This design was run with modified .lib files in place of the original ASAP7 PDK's. Gate delays, capacitances and power were changed (see the excerpt below), so these are not the results of the original ASAP7. The PDK's .lef, .gds and wire RC files are unchanged.

[config.mk]
export PLATFORM = asap7
export DESIGN_NAME = gf16_mul_sched
export DESIGN_NICKNAME = d
export VERILOG_FILES = /design/src/rtl/gf16_mul_sched.sv
export SDC_FILE = /design/constraint.sdc
export NUM_CORES = 1
export LEC_CHECK = 0
export ABC_AREA = 1
export BC_NLDM_LIB_FILES = /design/modified/asap7sc7p5t_AO_RVT_FF_nldm_211120.lib /design/modified/asap7sc7p5t_INVBUF_RVT_FF_nldm_220122.lib /design/modified/asap7sc7p5t_OA_RVT_FF_nldm_211120.lib /design/modified/asap7sc7p5t_SIMPLE_RVT_FF_nldm_211120.lib /design/modified/asap7sc7p5t_SEQ_RVT_FF_nldm_220123.lib
export BUFFER_PORTS_ARGS = -buffer_cell BUFx2_ASAP7_75t_R
export CAP_MARGIN = 20
export CORE_ASPECT_RATIO = 1.25
export CORE_MARGIN = 2
export CORE_UTILIZATION = 60
export CORNER = BC
export CTS_BUF_LIST = BUFx4_ASAP7_75t_R BUFx8_ASAP7_75t_R
export CTS_CLUSTER_DIAMETER = 30
export DETAILED_ROUTE_END_ITERATION = 8
export PLACE_DENSITY = 0.89
export SLEW_MARGIN = 40
export SYNTH_ARGS = -nofsm -noshare
export SYNTH_HDL_FRONTEND = slang
export SYNTH_SLANG_ARGS = --single-unit
[constraint.sdc]
# times in ps, capacitances in fF
create_clock -name sys_clk -period 400 [get_ports sys_clk]
set_input_delay 20 -clock sys_clk [delete_from_list [all_inputs] [get_ports sys_clk]]
set_output_delay 20 -clock sys_clk [all_outputs]
set_load 2 [all_outputs]
[src/rtl/gf16_mul_sched.sv]
// Shared bit-serial GF(2^4) multiplier with a two-requester round-robin front end.
// Products are formed MSB-first by Horner iteration around a single xtime stage.
module gf16_mul_sched #(
   parameter logic [3:0] POLY = 4'b0011
) (
   input  logic       sys_clk,
   input  logic       sys_rst_n,
   input  logic       req0_valid,
   output logic       req0_ready,
   input  logic [3:0] req0_a,
   input  logic [3:0] req0_b,
   input  logic       req1_valid,
   output logic       req1_ready,
   input  logic [3:0] req1_a,
   input  logic [3:0] req1_b,
   output logic       res_valid,
   input  logic       res_ready,
   output logic [3:0] res_data,
   output logic       res_id
);

   // state | meaning
   // IDLE  | arbitrating; the granted requester sees ready and is latched
   // CALC  | four Horner steps, consuming b_q from bit 3 down to bit 0
   // DONE  | result presented on res_* until the consumer takes it
   typedef enum logic [1:0] {
      IDLE = 2'd0,
      CALC = 2'd1,
      DONE = 2'd2
   } state_t;

   state_t     state_q, state_d;
   logic [3:0] acc_q, acc_d;
   logic [3:0] a_q, a_d;
   logic [3:0] b_q, b_d;
   logic [1:0] cnt_q, cnt_d;
   logic       id_q, id_d;
   logic       last_grant_q, last_grant_d;
   logic       res_valid_q, res_valid_d;
   logic [3:0] res_data_q, res_data_d;
   logic       res_id_q, res_id_d;

   logic       grant_vld;
   logic       grant_id;
   logic       hs;

   function automatic logic [3:0] xtime(input logic [3:0] v);
      return {v[2:0], 1'b0} ^ (v[3] ? POLY : 4'b0000);
   endfunction

   // On a tie the requester that did not win last time is granted.
   always_comb begin
      grant_vld = req0_valid | req1_valid;
      if (req0_valid && req1_valid) begin
         grant_id = ~last_grant_q;
      end else begin
         grant_id = req1_valid;
      end
   end

   assign req0_ready = (state_q == IDLE) & grant_vld & ~grant_id;
   assign req1_ready = (state_q == IDLE) & grant_vld &  grant_id;
   assign hs         = (state_q == IDLE) & grant_vld;

   always_comb begin
      state_d      = state_q;
      acc_d        = acc_q;
      a_d          = a_q;
      b_d          = b_q;
      cnt_d        = cnt_q;
      id_d         = id_q;
      last_grant_d = last_grant_q;
      res_valid_d  = res_valid_q;
      res_data_d   = res_data_q;
      res_id_d     = res_id_q;
      case (state_q)
         IDLE: begin
            if (hs) begin
               a_d          = grant_id ? req1_a : req0_a;
               b_d          = grant_id ? req1_b : req0_b;
               id_d         = grant_id;
               last_grant_d = grant_id;
               acc_d        = 4'd0;
               cnt_d        = 2'd3;
               state_d      = CALC;
            end
         end
         CALC: begin
            acc_d = xtime(acc_q) ^ (b_q[cnt_q] ? a_q : 4'd0);
            cnt_d = cnt_q - 2'd1;
            if (cnt_q == 2'd0) begin
               state_d = DONE;
            end
         end
         DONE: begin
            // First DONE cycle loads the result registers; release waits on res_ready.
            if (!res_valid_q) begin
               res_valid_d = 1'b1;
               res_data_d  = acc_q;
               res_id_d    = id_q;
            end else if (res_ready) begin
               res_valid_d = 1'b0;
               res_data_d  = 4'd0;
               state_d     = IDLE;
            end
         end
         default: begin
            state_d     = IDLE;
            res_valid_d = 1'b0;
            res_data_d  = 4'd0;
         end
      endcase
   end

   always_ff @(posedge sys_clk or negedge sys_rst_n) begin
      if (!sys_rst_n) begin
         state_q      <= IDLE;
         acc_q        <= 4'd0;
         a_q          <= 4'd0;
         b_q          <= 4'd0;
         cnt_q        <= 2'd0;
         id_q         <= 1'b0;
         last_grant_q <= 1'b1;
         res_valid_q  <= 1'b0;
         res_data_q   <= 4'd0;
         res_id_q     <= 1'b0;
      end else begin
         state_q      <= state_d;
         acc_q        <= acc_d;
         a_q          <= a_d;
         b_q          <= b_d;
         cnt_q        <= cnt_d;
         id_q         <= id_d;
         last_grant_q <= last_grant_d;
         res_valid_q  <= res_valid_d;
         res_data_q   <= res_data_d;
         res_id_q     <= res_id_d;
      end
   end

   assign res_valid = res_valid_q;
   assign res_data  = res_data_q;
   assign res_id    = res_id_q;

endmodule
[asap7_excerpts/config.mk]
# Some lines of asap7/config.mk
# A value set with ?= is a default, which the design's own settings replace.
export DONT_USE_CELLS          = *x1p*_ASAP7* *xp*_ASAP7*
export DONT_USE_CELLS          += SDF* ICG*
export MIN_ROUTING_LAYER       ?= M2
export MIN_CLK_ROUTING_LAYER   ?= M4
export MAX_ROUTING_LAYER       ?= M7
[asap7_excerpts/tech.lef]
# Some lines of asap7/lef/asap7_tech_1x_201209.lef
LAYER M1
  TYPE ROUTING ;
  DIRECTION VERTICAL ;
  PITCH 0.036 ;
  WIDTH 0.018 ;
END M1
LAYER M2
  TYPE ROUTING ;
  DIRECTION HORIZONTAL ;
  WIDTH 0.018 ;
  PITCH 0.045 0.036 ;
END M2
LAYER M3
  TYPE ROUTING ;
  DIRECTION VERTICAL ;
  PITCH 0.036 ;
  WIDTH 0.018 ;
END M3
LAYER M4
  TYPE ROUTING ;
  DIRECTION HORIZONTAL ;
  PITCH 0.048 ;
  WIDTH 0.024 ;
END M4
LAYER M5
  TYPE ROUTING ;
  DIRECTION VERTICAL ;
  PITCH 0.048 ;
  WIDTH 0.024 ;
END M5
LAYER M6
  TYPE ROUTING ;
  DIRECTION HORIZONTAL ;
  PITCH 0.064 ;
  WIDTH 0.032 ;
END M6
LAYER M7
  TYPE ROUTING ;
  DIRECTION VERTICAL ;
  PITCH 0.064 ;
  WIDTH 0.032 ;
  TYPE ROUTING ;
  DIRECTION VERTICAL ;
END M7
# Some lines of asap7/lef/asap7sc7p5t_28_R_1x_220121a.lef
SITE asap7sc7p5t
  CLASS CORE ;
  SIZE 0.054 BY 0.270 ;
END asap7sc7p5t
[asap7_excerpts/setRC.tcl]
# Some lines of asap7/setRC.tcl
# Resistance in kohm and capacitance in fF, per um of wire. Final timing uses extracted values instead.
set_layer_rc -layer M2 -resistance 4.62311E-02 -capacitance 1.84542E-01
set_layer_rc -layer M3 -resistance 3.63251E-02 -capacitance 1.53955E-01
set_layer_rc -layer M4 -resistance 2.03083E-02 -capacitance 1.89434E-01
set_layer_rc -layer M5 -resistance 1.93005E-02 -capacitance 1.71593E-01
set_layer_rc -layer M6 -resistance 1.18619E-02 -capacitance 1.76146E-01
set_layer_rc -layer M7 -resistance 1.25311E-02 -capacitance 1.47030E-01
set_wire_rc -signal -resistance 3.23151E-02 -capacitance 1.73323E-01
set_wire_rc -clock -resistance 5.13971E-02 -capacitance 1.44549E-01
[asap7_excerpts/modified/cells.lib]
/* modified .lib (not the original values) */
/* Excerpt of the modified library that the flow read. Cells: for some kinds of gate, the type with
   the most instances after synthesis of the first run. Some cells of the worst setup path after
   layout of the first run are included. Delay tables are given for some arcs of that path, cut to
   the rows and columns near its slews and loads. Of an arc's conditions, only those that set its
   delay on the path are kept. The other tables are samples, cut to their first index points. Units
   and nominal conditions, the same in each file, are given once. Other cells, attributes and tables
   are omitted. */
/* /design/modified/asap7sc7p5t_AO_RVT_FF_nldm_211120.lib (modified) */
library (asap7sc7p5t_AO_RVT_FF_nldm_211120) {
  delay_model : table_lookup;
  capacitive_load_unit (1,ff);
  leakage_power_unit : "1pW";
  time_unit : "1ps";
  voltage_unit : "1V";
  nom_voltage : 0.77;
  lu_table_template (delay_template_7x7_x1) {
    variable_1 : input_net_transition;
    variable_2 : total_output_net_capacitance;
  }
  power_lut_template (power_template_7x7_x1) {
    variable_1 : input_transition_time;
    variable_2 : total_output_net_capacitance;
  }
  cell (AO21x1_ASAP7_75t_R) {
    area : 0.08748;
    leakage_power () {
      value : 47.5688;
    }
    pin (Y) {
      direction : output;
      function : "(A1 * A2) + (B)";
      max_capacitance : 46.08;
      internal_power () {
        related_pin : "B";
        when : "(!A1 * !A2)";
        rise_power (power_template_7x7_x1) {
          index_1 ("5, 10");
          index_2 ("0.72, 1.44, 2.88");
          values ( \
            "0.161932, 0.16955, 0.176156", \
            "0.154157, 0.160425, 0.167263" \
          );
        }
      }
    }
    pin (A1) {
      direction : input;
      capacitance : 0.78121;
    }
    pin (A2) {
      direction : input;
      capacitance : 0.799058;
    }
    pin (B) {
      direction : input;
      capacitance : 0.799423;
    }
  }
  cell (AO21x2_ASAP7_75t_R) {
    area : 0.10206;
    pin (Y) {
      direction : output;
      function : "(A1 * A2) + (B)";
      max_capacitance : 92.16;
      timing () {
        related_pin : "B";
        timing_sense : positive_unate;
        timing_type : combinational;
        when : "(!A1 * A2)";
        cell_rise (delay_template_7x7_x1) {
          index_1 ("20, 40, 80");
          index_2 ("5.76, 11.52");
          values ( \
            "28.5919, 38.4954", \
            "33.2247, 43.1708", \
            "39.1964, 49.141" \
          );
        }
      }
    }
    pin (A1) {
      direction : input;
      capacitance : 0.78074;
    }
    pin (A2) {
      direction : input;
      capacitance : 0.800803;
    }
    pin (B) {
      direction : input;
      capacitance : 0.801122;
    }
  }
}
/* /design/modified/asap7sc7p5t_INVBUF_RVT_FF_nldm_220122.lib (modified) */
library (asap7sc7p5t_INVBUF_RVT_FF_nldm_211120) {
  lu_table_template (delay_template_7x7_x1) {
    variable_1 : input_net_transition;
    variable_2 : total_output_net_capacitance;
  }
  cell (BUFx12f_ASAP7_75t_R) {
    area : 0.26244;
    leakage_power () {
      value : 360.083;
    }
    pin (Y) {
      direction : output;
      function : "A";
      max_capacitance : 368.64;
    }
    pin (A) {
      direction : input;
      capacitance : 3.14812;
    }
  }
  cell (BUFx2_ASAP7_75t_R) {
    area : 0.0729;
    pin (Y) {
      direction : output;
      function : "A";
      max_capacitance : 92.16;
      timing () {
        related_pin : "A";
        timing_sense : positive_unate;
        timing_type : combinational;
        cell_fall (delay_template_7x7_x1) {
          index_1 ("10, 20, 40, 80");
          index_2 ("1.44, 2.88");
          values ( \
            "24.8044, 28.4544", \
            "29.9617, 33.626", \
            "37.8066, 41.6844", \
            "48.7313, 52.912" \
          );
        }
      }
    }
    pin (A) {
      direction : input;
      capacitance : 0.698221;
    }
  }
  cell (INVx1_ASAP7_75t_R) {
    area : 0.04374;
    leakage_power () {
      value : 26.4191;
    }
    pin (Y) {
      direction : output;
      function : "!A";
      max_capacitance : 46.08;
      timing () {
        related_pin : "A";
        timing_sense : negative_unate;
        timing_type : combinational;
        cell_rise (delay_template_7x7_x1) {
          index_1 ("5, 10, 20");
          index_2 ("0.72, 1.44, 2.88");
          values ( \
            "6.94988, 9.59248, 14.7671", \
            "8.92764, 11.8428, 16.9941", \
            "11.7266, 15.5987, 21.7003" \
          );
        }
      }
    }
    pin (A) {
      direction : input;
      capacitance : 0.731576;
    }
  }
}
/* /design/modified/asap7sc7p5t_OA_RVT_FF_nldm_211120.lib (modified) */
library (asap7sc7p5t_OA_RVT_FF_nldm_211120) {
  lu_table_template (delay_template_7x7_x1) {
    variable_1 : input_net_transition;
    variable_2 : total_output_net_capacitance;
  }
  cell (OAI21x1_ASAP7_75t_R) {
    area : 0.11664;
    leakage_power () {
      value : 42.1243;
    }
    pin (Y) {
      direction : output;
      function : "(!A1 * !A2) + (!B)";
      max_capacitance : 46.08;
      timing () {
        related_pin : "A1";
        timing_sense : negative_unate;
        timing_type : combinational;
        cell_rise (delay_template_7x7_x1) {
          index_1 ("5, 10, 20");
          index_2 ("0.72, 1.44");
          values ( \
            "8.99644, 11.2572", \
            "10.7728, 12.9982", \
            "13.7374, 16.4899" \
          );
        }
      }
    }
    pin (A1) {
      direction : input;
      capacitance : 1.64815;
    }
    pin (A2) {
      direction : input;
      capacitance : 1.43496;
    }
    pin (B) {
      direction : input;
      capacitance : 1.83392;
    }
  }
}
/* /design/modified/asap7sc7p5t_SIMPLE_RVT_FF_nldm_211120.lib (modified) */
library (asap7sc7p5t_SIMPLE_RVT_FF_nldm_250407) {
  lu_table_template (delay_template_7x7) {
    variable_1 : input_net_transition;
    variable_2 : total_output_net_capacitance;
  }
  power_lut_template (power_template_7x7) {
    variable_1 : input_transition_time;
    variable_2 : total_output_net_capacitance;
  }
  cell (AND2x2_ASAP7_75t_R) {
    area : 0.08748;
    cell_leakage_power : 50.2642;
    leakage_power () {
      value : 50.2642;
    }
    pin (Y) {
      direction : output;
      function : "(A * B)";
      max_capacitance : 92.16;
      timing () {
        related_pin : "A";
        timing_sense : positive_unate;
        timing_type : combinational;
        cell_rise (delay_template_7x7) {
          index_1 ("5, 10");
          index_2 ("1.44, 2.88, 5.76");
          values ( \
            "24.0421, 28.1588, 35.2602", \
            "25.6468, 29.7596, 36.8516" \
          );
        }
      }
    }
    pin (A) {
      direction : input;
      capacitance : 0.582493;
    }
    pin (B) {
      direction : input;
      capacitance : 0.594321;
    }
  }
  cell (NAND2x1_ASAP7_75t_R) {
    area : 0.08748;
    cell_leakage_power : 46.7346;
    leakage_power () {
      value : 46.7346;
    }
    pin (Y) {
      direction : output;
      function : "(!A) + (!B)";
      max_capacitance : 46.08;
    }
    pin (A) {
      direction : input;
      capacitance : 1.21925;
    }
    pin (B) {
      direction : input;
      capacitance : 1.22102;
    }
  }
  cell (NAND2x2_ASAP7_75t_R) {
    area : 0.1458;
    pin (Y) {
      direction : output;
      function : "(!A) + (!B)";
      max_capacitance : 92.16;
      timing () {
        related_pin : "A";
        timing_sense : negative_unate;
        timing_type : combinational;
        cell_rise (delay_template_7x7) {
          index_1 ("40, 80");
          index_2 ("2.88, 5.76, 11.52");
          values ( \
            "39.5895, 50.4745, 68.0395", \
            "53.8961, 68.2056, 91.2205" \
          );
        }
      }
    }
    pin (A) {
      direction : input;
      capacitance : 2.37197;
    }
    pin (B) {
      direction : input;
      capacitance : 2.51059;
    }
  }
  cell (NOR2x1_ASAP7_75t_R) {
    area : 0.08748;
    cell_leakage_power : 17.8904;
    leakage_power () {
      value : 17.8904;
    }
    pin (Y) {
      direction : output;
      function : "(!A * !B)";
      max_capacitance : 46.08;
      timing () {
        related_pin : "B";
        timing_sense : negative_unate;
        timing_type : combinational;
        cell_fall (delay_template_7x7) {
          index_1 ("40, 80, 160");
          index_2 ("0.72, 1.44");
          values ( \
            "14.8957, 19.4526", \
            "18.9834, 24.9788", \
            "24.4554, 32.3597" \
          );
        }
      }
      internal_power () {
        related_pin : "B";
        rise_power (power_template_7x7) {
          index_1 ("5, 10, 20");
          index_2 ("0.72, 1.44");
          values ( \
            "0.903304, 0.92418", \
            "0.880095, 0.897407", \
            "0.875993, 0.884777" \
          );
        }
      }
    }
    pin (A) {
      direction : input;
      capacitance : 1.31822;
    }
    pin (B) {
      direction : input;
      capacitance : 1.33607;
    }
  }
  cell (OR2x4_ASAP7_75t_R) {
    area : 0.11664;
    cell_leakage_power : 93.191;
    leakage_power () {
      value : 93.191;
    }
    pin (Y) {
      direction : output;
      function : "(A) + (B)";
      max_capacitance : 184.32;
      timing () {
        related_pin : "A";
        timing_sense : positive_unate;
        timing_type : combinational;
        cell_rise (delay_template_7x7) {
          index_1 ("5, 10, 20");
          index_2 ("2.88, 5.76, 11.52");
          values ( \
            "37.5472, 42.7902, 51.644", \
            "40.6343, 45.8823, 54.7238", \
            "46.8316, 52.0744, 60.9149" \
          );
        }
      }
    }
    pin (A) {
      direction : input;
      capacitance : 0.584476;
    }
    pin (B) {
      direction : input;
      capacitance : 0.583361;
    }
  }
  cell (TIEHIx1_ASAP7_75t_R) {
    area : 0.04374;
    cell_leakage_power : 0.527556;
    leakage_power () {
      value : 0.527556;
    }
    pin (H) {
      direction : output;
      function : "1";
    }
  }
  cell (XOR2x2_ASAP7_75t_R) {
    area : 0.16038;
    cell_leakage_power : 104.095;
    leakage_power () {
      value : 104.095;
    }
    pin (Y) {
      direction : output;
      function : "(A * !B) + (!A * B)";
      max_capacitance : 92.16;
      timing () {
        related_pin : "A";
        timing_sense : non_unate;
        timing_type : combinational;
        cell_rise (delay_template_7x7) {
          index_1 ("5, 10, 20");
          index_2 ("1.44, 2.88");
          values ( \
            "33.5634, 37.3197", \
            "35.6954, 39.4577", \
            "39.4032, 43.1687" \
          );
        }
      }
    }
    pin (A) {
      direction : input;
      capacitance : 1.13524;
    }
    pin (B) {
      direction : input;
      capacitance : 1.23318;
    }
  }
}
/* /design/modified/asap7sc7p5t_SEQ_RVT_FF_nldm_220123.lib (modified) */
library (asap7sc7p5t_SEQ_RVT_FF_nldm_220123) {
  lu_table_template (delay_template_7x7) {
    variable_1 : input_net_transition;
    variable_2 : total_output_net_capacitance;
  }
  power_lut_template (passive_power_template_7x1) {
    variable_1 : input_transition_time;
  }
  cell (DFFASRHQNx1_ASAP7_75t_R) {
    area : 0.37908;
    leakage_power () {
      value : 127.75;
    }
    pin (QN) {
      direction : output;
      function : "IQN";
      max_capacitance : 46.08;
      timing () {
        related_pin : "CLK";
        timing_sense : non_unate;
        timing_type : rising_edge;
        cell_fall (delay_template_7x7) {
          index_1 ("20, 40, 80");
          index_2 ("1.44, 2.88, 5.76, 11.52");
          values ( \
            "69.3995, 79.2036, 94.1315, 118.207", \
            "75.8271, 85.6169, 100.557, 124.647", \
            "84.3648, 94.1602, 109.093, 133.209" \
          );
        }
      }
    }
    pin (CLK) {
      direction : input;
      capacitance : 0.649066;
      internal_power () {
        when : "(!D * !RESETN * !SETN * !QN)";
        rise_power (passive_power_template_7x1) {
          index_1 ("5, 10");
          values ( \
            "0.498405, 0.491193" \
          );
        }
      }
    }
    pin (D) {
      direction : input;
      capacitance : 0.804223;
    }
    pin (RESETN) {
      direction : input;
      capacitance : 1.03575;
    }
    pin (SETN) {
      direction : input;
      capacitance : 1.50215;
    }
    ff (IQN,IQNN) {
      clear : "!SETN";
      clocked_on : "CLK";
      next_state : "!D";
      preset : "!RESETN";
    }
  }
}
The following results are with the modified .lib, not the original.
; Yosys cells after proc, flatten, opt, wreduce, memory -nomap -nowiden
; Index checks and enable logic that the tools add are counted.
[op_classes]
reduce_logical = 10
n_lt_le_gt_ge = 1
n_eq_ne = 7
add_sub_neg = 1
n_mux = 22
n_bitwise = 10
shift = 0
n_mul = 0
div_mod_pow = 0
[ops]
columns = op, count
row1 = $mux W4, 6
row2 = $pmux W4 S2, 2
row3 = $mux W2, 6
row4 = $ne A2 B2 Y1 const B, 4
row5 = $reduce_and A2 Y1, 4
row6 = $pmux W2 S3, 1
row7 = $logic_not A2 Y1, 2
row8 = $mux W1, 4
row9 = $not A1 Y1, 4
row10 = $pmux W2 S2, 1
row11 = $reduce_and A4 Y1, 1
row12 = $xor A4 B2 Y4, 1
row13 = $xor A4 B4 Y4, 1
row14 = $and A1 B1 Y1, 3
row15 = $lt A2 B3 Y1 const B, 1
row16 = $ne A3 B3 Y1 const B, 1
row17 = $bmux W1 S2, 1
row18 = $eq A2 B1 Y1 const B, 1
row19 = $eq A2 B2 Y1 const B, 1
row20 = $pmux W1 S2, 1
row21 = $reduce_bool A2 Y1, 1
row22 = $reduce_or A2 Y1, 1
row23 = $sub A2 B1 Y2 const B, 1
row24 = $logic_and A1 B1 Y1, 1
row25 = $or A1 B1 Y1, 1
[totals]
latchBits = 0
memories = 0
ff_bits = 24
elab_cells = 61
output_inout_bits = 8
inputBits = 21
romBits = 0
mem_bits_rw = 0

; Depth between registers and ports, before layout
; Gate-level depths: netlist of the first run.
[logic_depth]
word_depth = 5
ltp_mapped = 6
ltp_nobuf = 6

; Worst setup path after synthesis of the first run
; OpenSTA, ideal clock, no wires.
[synth_path]
path_kind = register -> register
start = register state_q[0]
end = register a_q[2]
path_buffers = 1
setup_time_ps = 23.0
path_stages_with_launch = 7
slack_ps = 133.6
required_ps = 377.0
period_less_slack_ps = 266.4
arrival_ps = 243.4
cell_sequence = DFFASRHQNx1 NAND2x2 AO21x2 INVx6 BUFx12f NOR2x2 AO21x2
[synth_via]
elab_chain_len = 3
[synth_rtl]
columns = element, line
row1 = from (decl), 32  ; state_t state_q, state_d;
row2 = from (signal assigned), 128  ; state_q <= state_d;
row3 = $logic_not A2 Y1 (*), "63, 76"
row4 = $and A1 B1 Y1, 63  ; assign hs = (state_q == IDLE) & grant_vld;
row5 = $reduce_and A2 Y1 (no source line) (*), n/a
row6 = to (signal assigned), 119  ; a_q <= 4'd0;
row7 = to (signal assigned), 130  ; a_q <= a_d;
row8 = to (decl), 34  ; logic [3:0] a_q, a_d;
; Every way passes the cells marked *; elsewhere a longest branch is shown, timed or not.
; A chain may end at the register's enable or synchronous reset.

; Worst setup path in the final report of the first run
[layout_path]
start = register state_q[0]
end = output port req0_ready
[layout_via]
elab_chain_len = 3
[layout_rtl]
columns = element, line
row1 = $logic_not A2 Y1, 61  ; assign req0_ready = (state_q == IDLE) & grant_vld & ~grant_id;
row2 = $and A1 B1 Y1 (2 in series), 61
row3 = to (decl), 9  ; output logic req0_ready,
; No other way between the ends.

; Use of the excerpt's cells after synthesis of the first run
[synth_cells_by_type]
columns = cell, count, area_um2
row1 = INVx1, 29, 1.268
row2 = DFFASRHQNx1, 24, 9.098
row3 = AO21x1, 18, 1.575
row4 = NOR2x1, 16, 1.400
row5 = OAI21x1, 12, 1.400
row6 = AND2x2, 8, 0.700
row7 = XOR2x2, 5, 0.802
row8 = NAND2x1, 4, 0.350
row9 = AO21x2, 2, 0.204
row10 = BUFx12f, 1, 0.262
row11 = NAND2x2, 1, 0.146
row12 = OR2x4, 1, 0.117
row13 = BUFx2, 1, 0.073
row14 = TIEHIx1, 1, 0.044
row15 = types not in the excerpt (8), 16, 2.027
row16 = total, 139, 19.464

; Cell delays on the worst setup path of the routed design of the first run
; Loads are pin plus wire capacitance. Wire resistance can move a delay away from a plain table lookup.
[layout_path_start]
path_kind = register -> output
launch_clk_at_ps = 71.8
[layout_arcs]
columns = cell, pins, edges, input_wire_delay_ps, in_slew_ps, output_load_fF, cell_delay_ps
row1 = DFFASRHQNx1, CLK to QN, rise to fall, 0.0, 37.2, 5.58, 98.5
row2 = NAND2x2, A to Y, fall to rise, 0.5, 63.3, 3.09, 48.8
row3 = AO21x2, B to Y, rise to rise, 0.2, 52.4, 10.33, 42.3
row4 = NOR2x1, B to Y, rise to fall, 1.1, 46.4, 0.80, 16.1
row5 = BUFx2, A to Y, fall to fall, 0.1, 21.1, 2.19, 32.2
[layout_capture]
arrival_ps = 311.8
required_ps = 380.0
slack_ps = 68.2

The following results are with the modified .lib, not the original.
==> flow_summary.toml, run 1 <==
[critical_path]
critPathLaunchType = "flop"
path_max_fanout = 7
worstSetupPathType = "flop to output pin"
arrival_ps = 312
end_kind = "output pin"
cp.required_ps = 380

[yosys]
yosys_warnings = 1
synth_cell_types = 22
syn_inst = 139
yosys-top-cells-area = "DFFASRHQNx1 (47%), AO21x1 (8.1%), NOR2x1 (7.2%), OAI21x1 (7.2%), INVx1 (6.5%)"
yosysTopAreaCell = "DFFASRHQNx1"
synth.most_common_cell = "INVx1"
synth_compound_area_frac = 0.243
yosys.area.top_type_share = 0.467
synth_area_sq_um = 19.5
ys_seq_area_frac = 0.467
synthTopCellsByCount = "INVx1 (29), DFFASRHQNx1 (24), AO21x1 (18), NOR2x1 (16), OAI21x1 (12)"
synth_fa_ha_area_frac = 0
ys.flop_type = "DFFASRHQNx1"
synth_comb_area_leader = "compound AO/OA/AOI/OAI gates"
synth_simple_gate_area_frac = 0.147
async_flop_share = 1.00
syn_avg_cell_area_sq_um = 0.140
synthXorXnorAreaFrac = 0.0412
synth_seq_cells = 24

[flow_run]
maxCapViolCount = 0

[final_layout]
area_delta_synth_final_pct = 31.7
drive_gt1_frac = 0.387
antenna_cells = 0
finalNetCount = 239
n_fill_cell = 118

[floorplanning]
dieHeight_um = 10.4
die-area_sq_um = 94.3
core_sq_um = 29.8
ioPinCount = 29
initial_core_util = 0.652
row_count = 22
die_w_um = 9.09

[sta]
setup_tns_ps = 0
fin_worst_skew_ps = 4.46
setup_viol = 0
hold_viol = 0
worst_slack_ps = 68.2
whs_ps = 2.16
period_share = 0.830
final.min_clock_period_ps = 332
finalMaxSlewViolations = 0
slew_headroom = 0.543
rsz0062_at_grt = "no"
max_freq_ghz = 3.01
tightest_slew_ps = 146

[route]
drc_errors = 0
drtAntennaViolNets = 0
wl_um = 381
first_pass_iters = 4
via_count = 1394
drt_iter0_markers = 19
wl_per_cell_um = 1.46
via_per_inst = 5.34

[clock_tree]
cts_buffer_depth = 2
cts_hold_buf = 26
cts_sinks = 24
cts_setup_buffers = 0
cts-buffers-inserted = 3
cts_tree = "done"
post_cts_resized = 0
clockRootBuffer = "BUFx4"
cts.htree.levels = 1
clk_pin_slew_ps = 37
worstSkewPairLatency_ps = 72

[pwr]
leakage_uw = 0.00716
p_per_area_mw_per_mm2 = 25300
ir_worst_vdd_mv = 11.6

[global_routing]
grt_pass1_vias = 1418
grt_use_total = 0.0508
gr-total-overflow = 0
grt_pass1_wl_um = 628
grt_start_max_net_pins = 24

[placement]
io_buffers = 28
gp_congestion = 0.506
post-place-ws_ps = 128
detailed_place_hpwl_um = 274

[run_status]
status = "finished clean"

[worst_hold_path]
hold_path.class = "input port to flop"
[cells in the final DEF, fill, tap and decap left out, drive strengths merged]
cell,n
AO21,20
INV,32
XOR2,5
OA22,3
NAND2,5
TIEHI,24
NOR2,17
OR2,1
AO22,4
BUF,57
AND2,8
OAI21,12
OAI22,2
OA21,3
DFFASRHQN,24
[per-layer routing]
layer,routed length (um),share of wire,GRT usage
M2,121,0.32,0.0935
M3,203,0.53,0.110
M4,46,0.12,0.0272
M5,10,0.026,0.0145
M6,0,0,0
M7,0,0,0
[per-stage QoR]
step	total power [uW]	util	area [sq um]	std cells
6_report	649	0.859	25.6	261
5_1_grt	667	0.859	25.6	261
4_1_cts	647	0.859	25.6	261
3_5_place_dp	565	0.783	23.3	231
3_3_place_gp	561	0.783	23.3	231
2_1_floorplan	539	-	20.5	162
[cells by family after synthesis]
family,count (synthesis)
flops,24
compound gates,44
simple gates,31
other cells,1
xor+xnor,5
buf+inv,34
[worst max-delay path: stages, from the launching register on]
cell,delay (ps)
DFFASRHQNx1,98
NAND2x2,49
AO21x2,42
NOR2x1,16
BUFx2,32
[final cells by class]
class                      count  area (sq um)  share of cell area
sequential                    24          9.10               0.355
multi-input combinational     80          8.40               0.328
timing repair buffer          54          3.94               0.154
inverter                      31          1.47              0.0575
tap                           44          1.28              0.0501
tie                           24          1.05              0.0410
clock buffer                   3         0.306              0.0119
clock inverter                 1        0.0875             0.00341
[final timing paths]
kind,from,endpoint,slack [ps],cells past startpoint
setup / recovery,state_q[0],req0_ready,68,4
hold / removal,req1_a[2],a_q[2],2,4
min in group asynchronous,sys_rst_n,last_grant_q,16,5
setup reg to reg,state_q[1],b_q[2],111,6
hold reg to reg,res_valid,res_valid,60,1
max in group asynchronous,sys_rst_n,a_q[1],316,5
[sequential cells by signal, indices dropped and copies added (netlist names)]
name / count
b_q: 4
a_q: 4
res_id: 1
state_q: 2
res_valid: 1
last_grant_q: 1
acc_q: 4
res_data: 4
cnt_q: 2
id_q: 1
[power by group]
part | leakage (uW) | internal [uW] | switching (uW)
clock | 0.000210 | 27.6 | 35.1
combinational | 0.00514 | 167 | 174
sequential | 0.00181 | 212 | 33.5
total | 0.00716 | 407 | 242
Note: power is estimated with default switching activity, not from simulation.
==> run 2: changes to the inputs <==
CORE_UTILIZATION = 52   (was 60)
PLACE_DENSITY = 0.83   (was 0.89)
clock period = 290 ps   (was 400 ps; I/O delays follow)
The following results are with the modified .lib, not the original.
==> flow_summary.toml, run 2 (synthesis results as in run 1) <==
[sta]
tightest_slew_ps = 80.5
finalMaxSlewViolations = 0
setup_tns_ps = 0
setup_viol = 0
rsz0062_at_grt = "no"
final.min_clock_period_ps = 284
hold_viol = 0
max_freq_ghz = 3.52
slew_headroom = 0.749
period_share = 0.980
whs_ps = 0.789
fin_worst_skew_ps = 3.77

[final_layout]
area_delta_synth_final_pct = 37.2
instances_no_fill = 276
fin_area_sq_um = 26.7
n_fill_cell = 182
layout_common_cells = "BUFx2 (56), INVx1 (29), DFFASRHQNx1 (24), TIEHIx1 (24), AO21x1 (18)"
antenna_cells = 0
drive_gt1_frac = 0.417
finalNetCount = 251
layout_commonest_cell = "BUFx2"

[global_routing]
grt_start_max_net_pins = 15
gr-total-overflow = 0
grt_pass1_vias = 1436
grt_pass1_wl_um = 629
grt_use_total = 0.0454

[placement]
io_buffers = 28
gp_congestion = 0.493
dp.cells = 238
place_area_sq_um = 23.7
detailed_place_hpwl_um = 293

[route]
drtAntennaViolNets = 0
first_pass_iters = 2
via_count = 1434
drc_errors = 0
wl_um = 373
drt_iter0_markers = 11
wl_per_cell_um = 1.35
via_per_inst = 5.20

[clock_tree]
cts-buffers-inserted = 3
cts_tree = "done"
cts.htree.levels = 1
cts_sinks = 24
clockRootBuffer = "BUFx4"
clk_pin_slew_ps = 33
cts_buffer_depth = 2
worstSkewPairLatency_ps = 69

[pwr]
p_sw_uw = 336
p_int_uw = 587
comb_power_share = 0.558
seq_power_share = 0.360
switching_share = 0.364
clock_power_share = 0.082
leakage_uw = 0.00767
p_per_area_mw_per_mm2 = 34500
p_total_uw = 923
ir_worst_vdd_mv = 14.4

[floorplanning]
ioPinCount = 29
initial_core_util = 0.556
die_w_um = 9.47
dieHeight_um = 10.8
die-area_sq_um = 103
row_count = 24
core_sq_um = 35.0

[critical_path]
critPathLaunchType = "flop"
path_max_fanout = 7
worstSetupPathType = "flop to flop"
end_kind = "flop"
arrival_ps = 335
cp.required_ps = 341

[flow_run]
maxCapViolCount = 0

[worst_hold_path]
hold_path.class = "input port to flop"

[run_status]
status = "finished clean"
==> run 2: changes by cell type in the layout (fill, tap and decap cells not counted) <==
cell / delta
BUFx3: +8
BUFx2: +2
BUFx4f: +1
==> run 2: stage by stage <==
stage	setup slack [ps]	util
detailed placement	18.4	0.678
finish	5.76	0.763
CTS	0.0377	0.753
global placement	20.9	0.678
floorplan	23.6	-
global route	0.0325	0.763
==> run 2: per-layer routing <==
layer	global-route usage	wire length, um
M2	0.0816	124
M3	0.0986	196
M4	0.0270	42
M5	0.0123	10
M6	0	0
M7	0	0
==> run 2: cell type report <==
cell class / instances / area, sq um / share of cell area
Clock buffer: 3 / 0.306 / 0.0115
Inverter: 31 / 1.47 / 0.0551
Multi-Input combinational cell: 80 / 8.40 / 0.314
Sequential cell: 24 / 9.10 / 0.341
Tap cell: 48 / 1.40 / 0.0524
Tie cell: 24 / 1.05 / 0.0393
Timing Repair Buffer: 65 / 4.90 / 0.183
Timing Repair inverter: 1 / 0.0875 / 0.00328
==> run 2: critical path, cell delays in order, from the launching register on <==
cell and delay [ps]:
DFFASRHQNx1 85, NAND2x2 43, AO21x2 29, BUFx4f 36, INVx4 21, OAI22x1 19, BUFx2 28
==> run 2: power groups by stage <==
stage          clock (uW)  sequential, uW  combinational, uW
6_report             75.7             332                515
5_1_grt              78.6             335                536
4_1_cts              76.3             333                500
3_5_place_dp            0             342                449
3_3_place_gp            0             342                442
2_1_floorplan           0             341                402
==> run 2: final timing paths <==
| path | slack [ps] | endpoint | cells after the start | from |
|---|---|---|---|---|
| max | 6 | b_q[2] | 6 | state_q[0] |
| min | 0.8 | b_q[1] | 4 | req1_b[1] |
| max reg2reg | 6 | b_q[2] | 6 | state_q[0] |
| min reg2reg | 62 | res_valid | 1 | res_valid |
| max in group asynchronous | 233 | last_grant_q | 4 | sys_rst_n |
| min in group asynchronous | 3 | cnt_q[0] | 4 | sys_rst_n |
==> run 2: repair_timing <==
item,in CTS,in global routing
hold buffers,28,0
gates cloned,0,1
pin swaps,2,2
hold endpoints to repair,21,0
endpoints found under the setup margin,2,3
setup buffers,3,3
gates resized for setup,0,1
